--- src/rtl/fetch_stage.sv ---
// Fetch stage: PC register plus direct-mapped BTB prediction; imem_addr -> fetch_dec_reg in one cycle.
// stall holds PC and output; redirect beats stall and injects a bubble; BTB trains on upd_en regardless.
module fetch_stage #(
  parameter logic [31:0] RESET_PC    = 32'h0000_0000,
  parameter int          BTB_ENTRIES = 16
) (
  input  logic        clk,
  input  logic        rstn,
  input  logic        stall,
  input  logic        redirect_en,
  input  logic [31:0] redirect_pc,
  input  logic        upd_en,
  input  logic [31:0] upd_pc,
  input  logic        upd_taken,
  input  logic [31:0] upd_target,
  output logic [31:0] imem_addr,
  input  logic [31:0] imem_rdata,
  output logic [64:0] fetch_dec_reg
);

  localparam int IDX  = $clog2(BTB_ENTRIES);
  localparam int TAGW = 30 - IDX;

  logic [31:0]     pc;
  logic            btb_vld [BTB_ENTRIES];
  logic [TAGW-1:0] btb_tag [BTB_ENTRIES];
  logic [31:0]     btb_tgt [BTB_ENTRIES];
  logic [1:0]      btb_ctr [BTB_ENTRIES];

  logic [IDX-1:0]  lk_idx;
  logic [IDX-1:0]  up_idx;
  logic [TAGW-1:0] lk_tag;
  logic [TAGW-1:0] up_tag;
  logic            lk_hit;
  logic            up_hit;
  logic            pred;
  logic [31:0]     next_pc;
  logic            unused_bits;

  // Word-alignment bits of incoming addresses are never stored.
  assign unused_bits = ^{redirect_pc[1:0], upd_pc[1:0], upd_target[1:0]};

  assign lk_idx  = pc[IDX+1:2];
  assign lk_tag  = pc[31:IDX+2];
  assign up_idx  = upd_pc[IDX+1:2];
  assign up_tag  = upd_pc[31:IDX+2];

  assign lk_hit  = btb_vld[lk_idx] && (btb_tag[lk_idx] == lk_tag);
  assign up_hit  = btb_vld[up_idx] && (btb_tag[up_idx] == up_tag);
  assign pred    = lk_hit && btb_ctr[lk_idx][1];
  assign next_pc = pred ? btb_tgt[lk_idx] : pc + 32'd4;

  assign imem_addr = pc;

  always_ff @(posedge clk or negedge rstn) begin
    if (!rstn) begin
      pc            <= {RESET_PC[31:2], 2'b00};
      fetch_dec_reg <= '0;
    end else if (redirect_en) begin
      pc            <= {redirect_pc[31:2], 2'b00};
      fetch_dec_reg <= '0;
    end else if (!stall) begin
      pc            <= next_pc;
      fetch_dec_reg <= {imem_rdata, pc, pred};
    end
  end

  // Lookup above reads pre-edge contents, so a same-index update shows up next cycle.
  always_ff @(posedge clk or negedge rstn) begin
    if (!rstn) begin
      for (int i = 0; i < BTB_ENTRIES; i++) begin
        btb_vld[i] <= 1'b0;
        btb_tag[i] <= '0;
        btb_tgt[i] <= '0;
        btb_ctr[i] <= 2'b01;
      end
    end else if (upd_en) begin
      if (up_hit) begin
        if (upd_taken) begin
          if (btb_ctr[up_idx] != 2'b11) btb_ctr[up_idx] <= btb_ctr[up_idx] + 2'b01;
          btb_tgt[up_idx] <= {upd_target[31:2], 2'b00};
        end else if (btb_ctr[up_idx] != 2'b00) begin
          btb_ctr[up_idx] <= btb_ctr[up_idx] - 2'b01;
        end
      end else if (upd_taken) begin
        btb_vld[up_idx] <= 1'b1;
        btb_tag[up_idx] <= up_tag;
        btb_tgt[up_idx] <= {upd_target[31:2], 2'b00};
        btb_ctr[up_idx] <= 2'b10;
      end
    end
  end

endmodule

--- config.mk ---
export PLATFORM = asap7
export DESIGN_NAME = fetch_stage
export DESIGN_NICKNAME = d
export VERILOG_FILES = /design/src/rtl/fetch_stage.sv
export SDC_FILE = /design/constraint.sdc
export NUM_CORES = 2
export LEC_CHECK = 0
export BUFFER_PORTS_ARGS = -buffer_cell BUFx2_ASAP7_75t_R
export CAP_MARGIN = 20
export CORE_MARGIN = 0.75
export CORE_UTILIZATION = 45
export CORNER = TC
export CTS_BUF_LIST = BUFx4_ASAP7_75t_R BUFx8_ASAP7_75t_R
export DETAILED_ROUTE_END_ITERATION = 10
export GPL_TIMING_DRIVEN = 0
export PLACE_DENSITY = 0.59
export REMOVE_ABC_BUFFERS = 1
export SYNTH_ARGS = -nofsm -noshare
export SYNTH_HDL_FRONTEND = slang
export SYNTH_SLANG_ARGS = --single-unit
--- constraint.sdc ---
# times in ps, capacitances in fF
create_clock -name clk -period 775 [get_ports clk]
set_clock_uncertainty 10 [all_clocks]
set_input_delay 155 -clock clk [delete_from_list [all_inputs] [get_ports clk]]
set_output_delay 155 -clock clk [all_outputs]
set_load 0.5 [all_outputs]
==> results.yml <==
clock_network:
  holdBufCountCts: 0
  cts_num_sinks: 1038
  clock-root-buffer: "BUFx8"
  cts_buffers: 135
  clk_latency_ps: 113
  clock_path_buffers: 3
  clk_pin_slew_ps: 14
  cts_tree: "built"
  htree_levels: 4
global_routing:
  grt_pass1_wl_mm: 36.3
  grt_pass1_vias: 57700
  grt_max_degree: 100
  track_usage_pct: 13.8
  grt_remaining_overflow: 0
critical_path:
  reg2regPathDepth: 20
  r2r_slack_ps: 6
  r2r-start: "imem_addr[2]$_DFFE_PN0P_"
  path_buf_inv: 5
  cp_cell_sequence: "BUFx8 -> BUFx24 -> BUFx24 -> OA211x2 -> OR3x1 -> AND3x1 -> AO21x1 -> XOR2x2 -> OR5x1 -> OR4x2 -> BUFx6f -> BUFx6f -> OA221x2 -> AND4x1 -> OAI21x1"
  timing.critical_path.fanout_max: 82
  crit_path_start_kind: "input port"
  crit_family: "simple AND/OR/NAND/NOR gates"
  r2r-end: "imem_addr[13]$_DFFE_PN0P_"
  cp_data_arrival_time_ps: 878
  slowest_stage: "OA221x2"
  path_class: "input port to register"
  critPathRequiredTime_ps: 852
  crit_path_end_kind: "register"
  cpPeakStageDelay_ps: 74
min_path:
  hold_class: "input port to asynchronous set/reset pin"
sta:
  grt_setup_unrepaired: "false"
  period_needed_ps: 800
  clock.fmax_mhz: 1250
  whs_ps: 39.0
  period_share_pct: 103
  setup_ws_ps: -25.4
  setup-violations-final: 155
  maxSlewHeadroom_pct: 18.1
  hold_viol: 0
  drv_slew: 0
  worstMarginPinSlew_ps: 262
cells_and_area:
  final_util_pct: 51.1
  final_cells: 8350
  n_fill_cell: 10400
  insertedDiodeCount: 0
  nets: 7974
  final_common_cell: "AO21x1"
  seqCellArea_um2: 393
  largest_register_ffs: 480
  layout-drive-gt1-share_pct: 21.7
  layout_common_cells: "AO21x1 (1,069), DFFASRHQNx1 (1,038), TIEHIx1 (1,038)"
  area_growth_pct: 13.2
  multiInputGateArea_um2: 431
floorplan:
  core_um2: 1990
  start_util_pct: 45.1
  die_area_um2: 2130
  chipWidth_um: 46.2
  die_y_um: 46.2
  num_rows: 165
  ios: 231
yosys:
  synthArstFlopShare_pct: 100
  ys_warn_count: 1
  ys_types: 48
  avgSynthCellArea_um2: 0.132
  syn_area_um2: 898
  synth_ff_type: "DFFASRHQNx1"
  ys_ff_latch: 1038
  synthCells: 6796
  seq_area_frac_synth_pct: 43.8
drt:
  ant_nets: 0
  routed_wl_mm: 25.6
  drc: 0
  via_count: 68800
  via_per_inst: 8.24
  wl_per_cell_um: 3.07
  first_pass_iters: 4
  drtIter0Drc: 1786
run_status:
  violations: "setup timing"
  outcome: "finished with violations"
placed_design:
  post-dp-hpwl_mm: 16.3
  gp_congestion: 0.557
  port_buffers: 222
  dpl_worst_slack_ps: -277
  dp.cells: 8089
pwr:
  p_leak_nw: 697
  finalPower_mw: 5.32
  vdd_drop_max_v: 0.00142
  p_per_area_nw_per_um2: 5230
job:
  drv_cap: 0
==> per-layer routing <==
| layer | part of all wire, % | vias up | wire (µm) | track usage, % |
|---|---|---|---|---|
| M1 | - | 23800 | - | - |
| M2 | 36 | 39400 | 9270 | 33.4 |
| M3 | 49 | 5039 | 12700 | 28.5 |
| M4 | 12 | 504 | 3100 | 3.34 |
| M5 | 2.3 | 12 | 589 | 2.29 |
| M6 | 0.031 | 2 | 8 | 0 |
| M7 | 0.023 | - | 6 | 0 |
==> final cells by class <==
type | count | share of cell area, %
tap | 413 | 1.18
inverter | 661 | 2.88
tie | 1040 | 4.48
timing repair buffer | 479 | 6.89
clock buffer | 210 | 3.31
multi-input combinational | 4485 | 42.4
clock inverter | 24 | 0.161
sequential | 1038 | 38.7
==> where the power goes <==
part / leakage, nW / internal (mW) / switching (mW)
Combinational: 462 / 0.902 / 0.763
Sequential: 188 / 1.89 / 0.325
Clock: 46.6 / 0.831 / 0.605
Total: 697 / 3.62 / 1.69
==> cells by family (layout without fill, tap and decap cells) <==
group                     Yosys count  after routing  synth area share [%]
xor gates and xnor gates           47             47                 0.841
buffers and inverters            1277           1374                  8.40
and+or+nand+nor                  2401           2405                  23.7
DFF                              1038           1038                  43.8
other                               2           1040               0.00974
AOI/OAI and AO/OA                2031           2033                  23.2
==> through the flow <==
| step | cell area (µm²) | TNS [ps] |
|---|---|---|
| 2_1_floorplan | 897 | -204640 |
| 3_3_place_gp | 925 | -2956350 |
| 3_5_place_dp | 977 | -95040 |
| 4_1_cts | 1010 | 0 |
| 5_1_grt | 1020 | 0 |
| 6_report | 1020 | -1848 |
==> worst register-to-register path: stages, from the launching register on <==
cell and delay (ps):
DFFASRHQNx1 72, BUFx10 36, BUFx6f 31, BUFx10 32
BUFx6f 30, BUFx10 33, BUFx10 36, BUFx10 30
BUFx10 33, NAND2x1 10, OA211x2 36, OR3x1 30
OA211x2 41, NOR2x2 19, XNOR2x2 40, OR5x2 60
BUFx6f 27, OR2x2 49, OR4x1 57, OA21x2 22
AO221x1 29
==> cells in the mapped netlist, drive strengths merged (3+ instances only) <==
master	n	share of area [%]
AND2	137	1.4
AND3	193	1.9
AND4	25	0.28
AND5	6	0.078
AO21	1071	10
AO211	9	0.23
AO22	7	0.10
AO221	35	0.57
AO32	25	0.32
AOI21	15	0.19
AOI211	10	0.19
BUF	616	5.2
DFFASRHQN	1038	44
INV	661	3.2
NAND2	726	7.1
NAND3	6	0.11
NOR2	926	9.0
NOR3	7	0.12
OA21	80	0.91
OA211	670	8.7
OA22	3	0.049
OA221	3	0.078
OA33	5	0.081
OAI21	84	1.1
OAI22	6	0.097
OR2	23	0.22
OR3	308	3.0
OR4	37	0.42
OR5	7	0.091
XNOR2	41	0.73
XOR2	6	0.11
==> worst max-delay path by stage <==
stage / start / to / slack, ps / cells past startpoint
after floorplan: imem_addr[2]$_DFFE_PN0P_ / imem_addr[28]$_DFFE_PN0P_ / -4159 / 11
after global placement: imem_addr[2]$_DFFE_PN0P_ / imem_addr[28]$_DFFE_PN0P_ / -6259 / 11
after detailed placement: upd_pc[4] / btb_ctr[11]$_DFFE_PN0P_ / -277 / 15
after CTS: upd_pc[3] / btb_ctr[17]$_DFFE_PN0P_ / 0.6 / 15
after global routing: upd_pc[3] / btb_ctr[17]$_DFFE_PN0P_ / 0.2 / 16
final: upd_pc[3] / btb_ctr[17]$_DFFE_PN0P_ / -25 / 15
==> repair_timing <==
action,in CTS,in global routing
pin swaps,2,11
setup buffers,7,11
resized for setup,20,14
gates cloned,3,6
endpoints found under the hold margin,0,0
setup endpoints to repair,480,478
Power figures use the tool's default switching activity.
